### config.mk
export PLATFORM = ihp-sg13g2
export DESIGN_NAME = write_addr_trace_debugger
export DESIGN_NICKNAME = d
export VERILOG_FILES = /design/src/rtl/write_addr_trace_pkg.sv /design/src/rtl/write_addr_trace_debugger_trace_fifo.sv /design/src/rtl/write_addr_trace_debugger.sv
export SDC_FILE = /design/constraint.sdc
export NUM_CORES = 1
export LEC_CHECK = 0
export ABC_AREA = 1
export BUFFER_PORTS_ARGS = -buffer_cell sg13g2_buf_2
export CORE_UTILIZATION = 50
export DETAILED_ROUTE_END_ITERATION = 8
export PLACE_DENSITY = 0.79
export SLEW_MARGIN = 15
export SYNTH_ARGS = -nofsm -noshare
export SYNTH_HDL_FRONTEND = slang
export SYNTH_SLANG_ARGS = --single-unit
export TNS_END_PERCENT = 50
### constraint.sdc
create_clock -name clock -period 1.4 [get_ports clock]
set_input_delay 0.14 -clock clock [delete_from_list [all_inputs] [get_ports clock]]
set_output_delay 0.14 -clock clock [all_outputs]
set_load 0.1 [all_outputs]
### src/rtl/write_addr_trace_pkg.sv
// Shared register map, STATUS bit positions and trace-word packing for the
// write-address trace debugger.
package write_addr_trace_pkg;

   localparam logic [1:0] ADDR_TRACE   = 2'd0;
   localparam logic [1:0] ADDR_PART_EN = 2'd1;
   localparam logic [1:0] ADDR_STATUS  = 2'd2;
   localparam logic [1:0] ADDR_ID      = 2'd3;

   localparam int STATUS_CLEAR_BIT      = 0;
   localparam int STATUS_FREEZE_WR_BIT  = 1;
   localparam int STATUS_OVERFLOW_BIT   = 16;
   localparam int STATUS_FREEZE_BIT     = 17;
   localparam int STATUS_SEQ_LSB        = 32;

   localparam logic [15:0] ID_MAGIC = 16'hDB61;

   // Callers zero-extend seq and dbg to 24 bits, so unused field bits read 0.
   function automatic logic [63:0] pack_trace(input logic [23:0] seq, input logic [23:0] dbg);
      return {1'b1, 7'b0, seq, 8'b0, dbg};
   endfunction

endpackage

### src/rtl/write_addr_trace_debugger_trace_fifo.sv
// Synchronous trace FIFO with clear; a push into a full FIFO is accepted
// when a pop happens in the same cycle.
module trace_fifo #(
   parameter int DEPTH = 16,
   parameter int WIDTH = 13
) (
   input  logic                     clock,
   input  logic                     reset,
   input  logic                     push,
   input  logic                     pop,
   input  logic                     clear,
   input  logic [WIDTH-1:0]         push_data,
   output logic [WIDTH-1:0]         head_data,
   output logic                     full,
   output logic                     empty,
   output logic [$clog2(DEPTH):0]   count,
   output logic                     push_accepted
);

   localparam int AW = $clog2(DEPTH);
   localparam logic [AW:0] FULL_COUNT = (AW+1)'(DEPTH);

   logic [WIDTH-1:0] mem [DEPTH];
   logic [AW-1:0]    rd_ptr;
   logic [AW-1:0]    wr_ptr;
   logic             do_pop;
   logic             do_push;

   assign empty         = (count == '0);
   assign full          = (count == FULL_COUNT);
   assign head_data     = mem[rd_ptr];
   assign do_pop        = pop && !empty;
   assign do_push       = push && !clear && (!full || do_pop);
   assign push_accepted = do_push;

   always_ff @(posedge clock) begin
      if (reset || clear) begin
         rd_ptr <= '0;
         wr_ptr <= '0;
         count  <= '0;
      end else begin
         if (do_pop)
            rd_ptr <= rd_ptr + AW'(1);
         if (do_push)
            wr_ptr <= wr_ptr + AW'(1);
         count <= count + (AW+1)'(do_push) - (AW+1)'(do_pop);
      end
   end

   always_ff @(posedge clock) begin
      if (do_push)
         mem[wr_ptr] <= push_data;
   end

endmodule

### src/rtl/write_addr_trace_debugger.sv
// Avalon-MM debug slave: traces debug-info changes into a FIFO and owns the
// partition write-enable register. Optional freeze control: TRACE_FREEZE_EN.
module write_addr_trace_debugger #(
   parameter int PARTITIONS = 5,
   parameter int DBG_W      = 5,
   parameter int DEPTH      = 16,
   parameter int SEQ_W      = 8
) (
   input  logic                  clock,
   input  logic                  reset,
   input  logic [1:0]            io_Avalon_address,
   input  logic                  io_Avalon_read,
   output logic [63:0]           io_Avalon_readdata,
   output logic                  io_Avalon_readdatavalid,
   input  logic                  io_Avalon_write,
   input  logic [63:0]           io_Avalon_writedata,
   output logic                  io_Avalon_waitrequest,
   output logic [PARTITIONS-1:0] io_PartitionWriteEnables,
   input  logic [DBG_W-1:0]      io___dbgInfo
);

   import write_addr_trace_pkg::*;

   localparam int EW = SEQ_W + DBG_W;
   localparam int CW = $clog2(DEPTH) + 1;

   logic [SEQ_W-1:0]      seq;
   logic [DBG_W-1:0]      prev_dbg;
   logic                  overflow;
   logic                  freeze;
   logic                  change;
   logic                  capture;
   logic                  rd_trace;
   logic                  clear;
   logic [EW-1:0]         head_data;
   logic                  fifo_full;
   logic                  fifo_empty;
   logic [CW-1:0]         fifo_count;
   logic                  push_accepted;
   logic [63:0]           rd_word;
   logic                  unused_wdata;

   assign io_Avalon_waitrequest = 1'b0;
   assign unused_wdata          = ^{io_Avalon_writedata, fifo_full};

   assign change   = (io___dbgInfo != prev_dbg);
   assign capture  = change && !freeze;
   assign rd_trace = io_Avalon_read && (io_Avalon_address == ADDR_TRACE);
   assign clear    = io_Avalon_write && (io_Avalon_address == ADDR_STATUS)
                     && io_Avalon_writedata[STATUS_CLEAR_BIT];

   trace_fifo #(
      .DEPTH (DEPTH),
      .WIDTH (EW)
   ) u_fifo (
      .clock         (clock),
      .reset         (reset),
      .push          (capture),
      .pop           (rd_trace),
      .clear         (clear),
      .push_data     ({seq, io___dbgInfo}),
      .head_data     (head_data),
      .full          (fifo_full),
      .empty         (fifo_empty),
      .count         (fifo_count),
      .push_accepted (push_accepted)
   );

   // A clear in the same cycle as a dropped push still leaves overflow clear.
   always_ff @(posedge clock) begin
      if (reset) begin
         seq                      <= SEQ_W'(1);
         prev_dbg                 <= '0;
         overflow                 <= 1'b0;
         io_PartitionWriteEnables <= '0;
      end else begin
         prev_dbg <= io___dbgInfo;
         if (capture)
            seq <= seq + SEQ_W'(1);
         if (clear)
            overflow <= 1'b0;
         else if (capture && !push_accepted)
            overflow <= 1'b1;
         if (io_Avalon_write && (io_Avalon_address == ADDR_PART_EN))
            io_PartitionWriteEnables <= io_Avalon_writedata[PARTITIONS-1:0];
      end
   end

`ifdef TRACE_FREEZE_EN
   always_ff @(posedge clock) begin
      if (reset)
         freeze <= 1'b0;
      else if (io_Avalon_write && (io_Avalon_address == ADDR_STATUS))
         freeze <= io_Avalon_writedata[STATUS_FREEZE_WR_BIT];
   end
`else
   assign freeze = 1'b0;
`endif

   always_comb begin
      rd_word = '0;
      case (io_Avalon_address)
         ADDR_TRACE: begin
            if (!fifo_empty)
               rd_word = pack_trace(24'(head_data[EW-1:DBG_W]), 24'(head_data[DBG_W-1:0]));
         end
         ADDR_PART_EN: rd_word[PARTITIONS-1:0] = io_PartitionWriteEnables;
         ADDR_STATUS: begin
            rd_word[8:0]                                = 9'(fifo_count);
            rd_word[STATUS_OVERFLOW_BIT]                = overflow;
            rd_word[STATUS_FREEZE_BIT]                  = freeze;
            rd_word[STATUS_SEQ_LSB+7:STATUS_SEQ_LSB]    = 8'(seq);
         end
         ADDR_ID: rd_word = {ID_MAGIC, 8'(DEPTH-1), 8'(PARTITIONS), 8'(DBG_W), 8'(SEQ_W), 16'h0};
         default: rd_word = '0;
      endcase
   end

   always_ff @(posedge clock) begin
      if (reset) begin
         io_Avalon_readdata      <= '0;
         io_Avalon_readdatavalid <= 1'b0;
      end else begin
         io_Avalon_readdatavalid <= io_Avalon_read;
         if (io_Avalon_read)
            io_Avalon_readdata <= rd_word;
      end
   end

endmodule

==> impl_results.md, run 1 <==
- Run status: finished, violations left
- Failing checks: negative setup slack
- H-tree Lvls: 3
- Synth Cell Area: 0.02311 sq mm
- Wire length on Metal2: around 27 mm
- Root buf cell: buf_8
- Main synth FF type: dfrbpq_1
- Well-Tap Cells: 0
- Vias per cell: 5.852
- 1st-pass router iterations: 4
- Finished layout cell area: around 0.029 sq mm
- RSZ-0062 raised after global routing: true
- Die Height: around 250 microns
- Ys Warns: 1
- Crit path max-delay family: simple AND/OR/NAND/NOR gates
- Setup WS post-layout: -0.04724 ns
- Via count: 11070
- Routed wire length: ~48 mm
- Skew final: ~0.008 ns
- Tot Pwr: around 20 mW
- Worst endpoint data arrival time: 1.61 ns
- Leakage: between 1000 and 1500 nW
- CP Cell Sequence: xor2_1 -> nor2_1 -> nor2b_2 -> nor2_2 -> nand2_2 -> buf_1 -> nor3_2 -> nand2_2 -> buf_8 -> buf_8 -> o21ai_1
- Most common cell after layout, fill and taps aside: nand2_1
- CTS sink count: between 200 and 300
- Vias in the first global route: ~11000
- Setup CP Type: reg -> reg
- Final setup fails: 22
- Bufs on Longest Clock Path: 3
- Sequential area share after synthesis: approximately 55%
- Antenna-violating nets left: 0
- Largest net degree at the start of global routing: 9
- Most frequent cells in the layout: nand2_1 (294), o21ai_1 (274), tiehi (261)
- Dpl ws: -0.07635 ns
- Fin Hold WS: roughly 0.044 ns
- CP peak stage delay: 0.19 ns
- Dpl cells: 1818
- Reg clk slew, reported paths: approximately 0.030 ns
- Distinct cells, synth: 29
- Post-route DRC: 0
- Slew @ Worst Pin: roughly 0.33 ns
- Max-slew violation count: 0
- First-pass GRT wire length: 72.15 mm
- Mapped Avg Cell Area: ~16 sq um
- Cell Area, Placed: 0.02595 sq mm
- Core Region: approximately 0.045 sq mm
- Worst Setup End Kind: register
- Setup tns final: -0.4269 ns
- Post-synthesis register bit count: around 260
- Fin crit period: 1.447 ns
- Startpoint type of the worst setup path: register
- Mapped Cells: approximately 1400
- Initial antenna violation count: 0
- Min-Delay Path Class: in -> reg
- DR WL/cell: around 25 microns
- Die footprint: between 0.06 and 0.07 sq mm
- DIE WIDTH: 250.0 microns
- Non-Filler Instances: about 1900
- Finished Core Util: a little under two thirds
- Synth-to-Final Area Change: 25.36%
- CP max FO: 8
- Ant diodes: 0
- Total Routing Usage GR: just under 10%
- Initial Util: about half
- Initial DRC count: 736
- Max-fanout violation count: 0
- Share of layout cells above drive strength 1: between 10% and 20%
- Max VDD drop: roughly 16000 uV
- IO Pins: between 100 and 150
- Row cnt: 56
- Worst skew pair latency: approximately 0.30 ns
- CTS tree: built
- Final Wtd Congestion: approximately 0.44
- Total CTS buffers: 42
- Tcrit/Tclk final: 103.4%
- Post-DP HPWL: roughly 35 mm
- PortBufs: a little over 50
- Relative slew slack: 86.73%
- Slowest stage cell, crit path: dfrbpq_1
- CTS hold repair buffers: 0
- Fin nets: 1961
- Worst endpoint required time: around 1.6 ns
- Metal3 routed WL: between 15 and 20 mm
- Metal4 WL post-DR: slightly below 2 mm
- Hold Vio Cnt, Final: 0
- Cell Pwr Density: between 700 and 800 mW/mm^2
- Total grt overflow: 0
- WP buf/inv: 3
- Max frequency: about 0.69 GHz
- Max-Cap Viols: 0
## power by group
| part | switching [mW] | internal, mW |
|---|---|---|
| Combinational | 1.40 | 0.658 |
| Clock | 2.28 | 4.66 |
| Sequential | 0.281 | 11.1 |
| Total | 3.97 | 16.4 |
## sequential cells by signal (all words and copies together) (netlist names), named ones only
register,count
seq,8
overflow,1
u_fifo.mem,208
prev_dbg,5
u_fifo.count,5
u_fifo.rd_ptr,4
io_Avalon_readdatavalid,1
io_PartitionWriteEnables,5
u_fifo.wr_ptr,4
io_Avalon_readdata,16
## what timing repair did
item / in CTS / in global routing
gates resized for setup: 18 / 111
endpoints found under the setup margin: 89 / 226
setup buffers: 8 / 20
pin swaps: 12 / 14
## worst reg2reg max path, stage delays in order, from the launching register on
cell,delay [ns]
dfrbpq_1,0.19
xor2_1,0.12
nor2_1,0.05
nor2b_2,0.09
nor2_2,0.06
nand2_2,0.10
buf_1,0.09
nor3_2,0.16
nand2_2,0.14
buf_8,0.12
buf_8,0.08
o21ai_1,0.10
## logic make-up (layout without fill, tap and decap cells)
group	count (synthesis)	in the layout	share of synthesized area (%)
AO/OA/AOI/OAI	461	461	18.92
XOR/XNOR	11	11	0.6908
buffers and inverters	251	419	9.907
flip-flops	261	261	55.32
other	2	296	0.06280
AND/OR/NAND/NOR	444	444	15.10
## layer usage
layer   vias to the layer above  track usage, %  share of wire, %
Metal1                     5598               -                 -
Metal2                     5107           25.39                56
Metal3                      363           14.38                40
Metal4                        4          0.1113               4.1
Metal5                        -               0             0.042
## cells in the mapped netlist (2+ instances only)
library cell	count	area [sq um]
a21o_1	3	38.10
a21oi_1	151	1370
a221oi_1	33	479.0
and2_1	2	18.14
buf_1	112	812.9
buf_2	7	63.50
buf_4	19	275.8
buf_8	28	660.4
dfrbpq_1	261	12790
inv_1	83	451.8
nand2_1	316	2293
nand2_2	4	43.55
nand3_1	31	281.2
nand4_1	5	54.43
nor2_1	31	225.0
nor2_2	6	65.32
nor2b_1	5	45.36
nor3_1	29	263.1
nor3_2	4	65.32
nor4_1	2	21.77
o21ai_1	274	2486
or3_1	8	101.6
xnor2_1	9	130.6
xor2_1	2	29.03
## final cells by class
cell class                 instances  area, sq um
clock buffer                      50         2050
fill                            2172        16440
inverter                          85        486.3
multi-input combinational        916         8158
sequential                       261        12790
tie                              296         2148
timing repair buffer             284         3339
## path summary, 6_finish.rpt
kind,to,startpoint,cells past startpoint,slack (ns)
worst min register to register,u_fifo.mem[11][11]$_DFFE_PP_,u_fifo.mem[11][11]$_DFFE_PP_,2,0.29
worst min-delay path,io_PartitionWriteEnables[1]$_SDFFE_PP0P_,io_Avalon_writedata[1],3,0.04
worst max register to register,u_fifo.mem[1][9]$_DFFE_PP_,prev_dbg[2]$_SDFF_PP0_,11,-0.05
worst max-delay path,u_fifo.mem[1][9]$_DFFE_PP_,prev_dbg[2]$_SDFF_PP0_,11,-0.05
(Power assumes the default switching activity.)
==> inputs of run 2 (changes only) <==
Settings changed: RECOVER_POWER set to 25.
==> run 2 against run 1 <==
Effect of this change: the flow still finishes with violations (negative setup slack); setup slack improved by 0.0031 ns; global-route usage did not move; count of clock-buffer cells in the layout did not move; final cell count did not move; highest routed layer unchanged; non-clock buffer count did not move; register-to-register slack barely moved; first-iteration DRC count fell by 2.0%; core utilization fell by 0.072 points.
==> impl_results.md, run 2 (synthesis gave the netlist of run 1 again) <==
- Run status: finished, violations left
- Failing checks: negative setup slack
- Metal3 routed WL: 18.95 mm
- 1st-pass router iterations: 4
- Hold Vio Cnt, Final: 0
- Max reg flops: 208
- Total Routing Usage GR: about a tenth
- Share of layout cells above drive strength 1: between 10% and 20%
- DR WL/cell: ~25 microns
- RSZ-0062 raised after global routing: true
- Final setup fails: 19
- IO Pins: roughly 150
- Max VDD drop: ~16000 uV
- Relative slew slack: 82.59%
- Fin nets: 1961
- Setup WS post-layout: -0.04416 ns
- Worst reg-to-reg setup slack: -0.04 ns
- Root buf cell: buf_8
- Cell Pwr Density: 703.5 mW/mm^2
- Metal4 WL post-DR: around 1.9 mm
- Die Height: between 200 and 300 microns
- Dpl ws: -0.07635 ns
- Worst endpoint required time: around 1.6 ns
- DIE WIDTH: 250.0 microns
- Synth-to-Final Area Change: 25.21%
- Worst skew pair latency: about 0.3 ns
- Worst Setup End Kind: register
- Wire length on Metal2: 27.00 mm
- First-pass GRT wire length: between 70 and 80 mm
- Vias per cell: roughly 5.8
- Largest regs: u_fifo.mem x208, io_Avalon_readdata x16, seq x8
- PortBufs: 51
- Min-Delay Path Class: in -> reg
- Tcrit/Tclk final: 103.2%
- Initial Util: 50.89%
- Routed wire length: around 48 mm
- Slowest stage cell, crit path: dfrbpq_1
- WP buf/inv: 3
- Tot Pwr: approximately 20 mW
- Total grt overflow: 0
- Final Wtd Congestion: approximately 0.44
- Antenna-violating nets left: 0
- CP Cell Sequence: xor2_1 -> nor2_1 -> nor2b_2 -> nor2_2 -> nand2_2 -> buf_1 -> nor3_2 -> nand2_2 -> buf_8 -> buf_8 -> o21ai_1
- Startpoint type of the worst setup path: register
- Filler cell count: approximately 2200
- Well-Tap Cells: 0
- Max frequency: just under 0.7 GHz
- Row cnt: 56
- Most frequent cells in the layout: nand2_1 (294), o21ai_1 (274), tiehi (261)
- Slew @ Worst Pin: 0.4365 ns
- Max-Cap Viols: 0
- CP max FO: 8
- Setup tns final: -0.3252 ns
- Crit path max-delay family: simple AND/OR/NAND/NOR gates
- Post-DP HPWL: roughly 35 mm
- CTS tree: built
- Fin Hold WS: approximately 0.043 ns
- Core Region: approximately 0.045 sq mm
- Die footprint: 0.06250 sq mm
- Largest Register: u_fifo.mem
- Most common cell after layout, fill and taps aside: nand2_1
- Initial DRC count: roughly 720
- Post-route DRC: 0
- Setup CP Type: reg -> reg
- Leakage: 1227 nW
- Initial antenna violation count: 0
- Skew final: around 0.0085 ns
- Worst endpoint data arrival time: between 1.5 and 2 ns
- Max-fanout violation count: 0
- H-tree Lvls: 3
- Fin crit period: roughly 1.4 ns
- Ant diodes: 0
- Largest net degree at the start of global routing: 9
- Total CTS buffers: 42
- CP peak stage delay: roughly 0.19 ns
- Via count: between 10000 and 15000
- Bufs on Longest Clock Path: 3
- Vias in the first global route: around 11000
- Finished Core Util: 63.72%
- Reg clk slew, reported paths: ~0.03 ns
- CTS sink count: ~260
- Max-slew violation count: 0
[run 2: metrics by stage]
step,area [sq um],instances
global placement,25950,1818
floorplan,25250,1724
global route,28940,1892
detailed placement,25950,1818
CTS,28130,1875
finish,28940,1892
[run 2: power by group]
group / total, mW / internal, mW / switching (mW)
clock network: 6.94 / 4.65 / 2.28
logic: 2.06 / 0.651 / 1.40
registers: 11.4 / 11.1 / 0.280
[run 2: worst min-delay path: stages]
cell and delay [ns]:
buf_2 0.06, o21ai_1 0.08, a21oi_1 0.03
[run 2: area by class of cell]
cell class / count / area (sq um) / share of cell area [%]
multi-input combinational: 916 / 8158 / 28.19
tie: 296 / 2148 / 7.423
clock buffer: 50 / 2050 / 7.084
inverter: 85 / 486.3 / 1.680
timing repair buffer: 284 / 3306 / 11.42
sequential: 261 / 12790 / 44.20
[run 2: timing repair]
action | CTS | global route
setup buffers | 8 | 20
pin swaps | 12 | 14
resized for setup | 18 | 111
setup endpoints to repair | 89 | 226
hold buffers | 0 | 0
hold endpoints to repair | 0 | 0
[run 2: final timing paths]
kind | startpoint | end | depth (start not counted)
max | prev_dbg[2]$_SDFF_PP0_ | u_fifo.mem[1][9]$_DFFE_PP_ | 11
min | io_Avalon_writedata[1] | io_PartitionWriteEnables[1]$_SDFFE_PP0P_ | 3
max reg2reg | prev_dbg[2]$_SDFF_PP0_ | u_fifo.mem[1][9]$_DFFE_PP_ | 11
min reg2reg | u_fifo.mem[11][11]$_DFFE_PP_ | u_fifo.mem[11][11]$_DFFE_PP_ | 2
[run 2: layer usage]
metal / GRT usage, % / part of all wire (%)
Metal5: 0 / 0.013
Metal4: 0.1113 / 3.9
Metal3: 14.38 / 40
Metal2: 25.39 / 56
==> inputs of run 3 (changes only) <==
Settings changed: GPL_TIMING_DRIVEN set to 0.
==> run 3 against run 2 <==
Effect of this change: the run still ends with negative setup slack unresolved; critical path depth up 2; sequential share of layout area down 5.3 points; first-iteration DRC count rose to 2.6 times the previous value; power up 4.3%; hold slack worse by 0.0056 ns; highest routed layer unchanged.
==> impl_results.md, run 3 (synthesis gave the netlist of run 1 again) <==
- IO Pins: 146
- Vias in the first global route: ~12000
- Hold path start: io_Avalon_writedata[1]
- Most common cell after layout, fill and taps aside: o21ai_1
- Worst endpoint required time: 1.56 ns
- Min-Delay Path Depth: 3
- Total Routing Usage GR: 14.90%
- CTS hold repair buffers: 0
- Min-Delay Path Class: in -> reg
- Slew @ Worst Pin: approximately 0.43 ns
- Metal3 Use GR: 20.94%
- First-pass GRT wire length: about 100 mm
- Run status: finished, violations left
- Skew final: between 0.01 and 0.015 ns
- Root buf cell: buf_8
- Max reg flops: 208
- H-tree Lvls: 3
- Initial antenna violation count: 0
- Share of layout cells above drive strength 1: about a fifth
- Reg clk slew, reported paths: roughly 0.030 ns
- Hold Vio Cnt, Final: 0
- Worst r2r src: prev_dbg[0]$_SDFF_PP0_
- GRT Metal4 Usage: approximately 2.9%
- Relative slew slack: between 80% and 90%
- Via count: around 14000
- Final setup fails: 218
- Cell Area, Placed: between 0.02 and 0.03 sq mm
- Worst Setup End Kind: register
- Total CTS buffers: 42
- Filler cell count: 1748
- Max-Cap Viols: 0
- Max-slew violation count: 0
- Leakage: around 1100 nW
- Max-fanout violation count: 0
- CP Launch Point: prev_dbg[0]$_SDFF_PP0_
- CTS sink count: around 260
- Bufs on Longest Clock Path: 3
- Initial DRC count: between 1500 and 2000
- Final Wtd Congestion: 0.5187
- DR WL/cell: between 30 and 40 microns
- Most frequent cells in the layout: o21ai_1 (274), tiehi (261), nand2_1 (255)
- Initial Util: ~50%
- Fin crit period: around 1.7 ns
- Largest regs: u_fifo.mem x208, io_Avalon_readdata x16, seq x8
- Die Height: roughly 250 microns
- Well-Tap Cells: 0
- CP max FO: 4
- Tcrit/Tclk final: 122.1%
- Ant diodes: 0
- Total grt overflow: 0
- Startpoint type of the worst setup path: register
- Most Crowded Layer GR: Metal2
- Largest Register: u_fifo.mem
- Synth-to-Final Area Change: 42.34%
- Max frequency: just under 0.6 GHz
- CTS tree: built
- Failing checks: negative setup slack
- Worst skew pair latency: about 0.32 ns
- Vias per cell: between 6 and 7
- DIE WIDTH: about 250 microns
- Cell Pwr Density: between 600 and 700 mW/mm^2
- Die footprint: ~0.063 sq mm
- Setup CP Type: reg -> reg
- Worst endpoint data arrival time: about 1.9 ns
- Post-route DRC: 0
- Core Region: ~0.045 sq mm
- Register-to-Register Path Depth: 13
- Antenna-violating nets left: 0
- 1st-pass router iterations: 5
- Post-DP HPWL: 47.18 mm
- PortBufs: 50
- Largest net degree at the start of global routing: 9
- GR Util Metal2: between 30% and 40%
- Row cnt: 56
- RSZ-0062 raised after global routing: true
- Max VDD drop: 12750 uV
- Fin nets: between 2000 and 2500
- Finished layout cell area: ~0.033 sq mm
- Routed wire length: ~78 mm
- Setup WS post-layout: -0.3094 ns
- Setup tns final: -38.41 ns
## run 3: cell count changes in the layout (fill, tap and decap cells not counted), sizes merged
cell,previous run,this run
buf,334,456
## run 3: through the flow
step | instances | worst slack, ns | util (%) | total power [mW] | hold WS [ns]
2_1_floorplan | 1724 | 0.1453 | - | 12.82 | 0.2618
3_3_place_gp | 1774 | -0.4061 | 56.59 | 13.28 | 0.2774
3_5_place_dp | 1877 | -0.7987 | 58.23 | 13.44 | 0.2809
4_1_cts | 1996 | -0.1670 | 70.57 | 20.62 | 0.02009
5_1_grt | 2014 | -0.3856 | 72.44 | 21.62 | 0.01121
6_report | 2014 | -0.3094 | 72.44 | 21.23 | 0.03730
## run 3: critical path: stages (launching register included)
cell	delay, ns
dfrbpq_1	0.19
xor2_1	0.15
nor2_1	0.06
nor2b_2	0.09
nor2_2	0.06
nand2_2	0.11
buf_8	0.11
buf_16	0.07
nor3_2	0.15
nand2_2	0.12
buf_8	0.13
buf_16	0.08
buf_16	0.07
o21ai_1	0.14
## run 3: area by class of cell
cell class	count	area [sq um]	share of cell area (%)
multi-input combinational	916	8384	25.48
tie	296	2148	6.530
timing repair buffer	245	4151	12.62
sequential	261	12800	38.90
buffer	161	2869	8.719
inverter	85	499.0	1.517
clock buffer	50	2050	6.232
## run 3: worst paths after layout
path | endpoint | slack [ns]
min | io_PartitionWriteEnables[1]$_SDFFE_PP0P_ | 0.04
max reg2reg | u_fifo.mem[12][2]$_DFFE_PP_ | -0.31
max | u_fifo.mem[12][2]$_DFFE_PP_ | -0.31
min reg2reg | u_fifo.mem[9][0]$_DFFE_PP_ | 0.29
## run 3: routing by layer
layer / wire length [microns] / vias to the layer above / part of all wire [%]
Metal1: - / 5847 / -
Metal2: 34140 / 6399 / 44
Metal3: 29060 / 1560 / 37
Metal4: 13600 / 95 / 18
Metal5: 870 / - / 1.1
## run 3: power by group
part	switching [mW]	internal [mW]	total (mW)
Clock	2.42	4.66	7.08
Combinational	1.81	0.915	2.73
Sequential	0.337	11.1	11.4
## run 3: what timing repair did
| action | 4_1_cts | 5_1_grt |
|---|---|---|
| gates resized for setup | 382 | 107 |
| setup endpoints to repair | 229 | 237 |
| setup buffers | 75 | 36 |
| pin swaps | 52 | 39 |
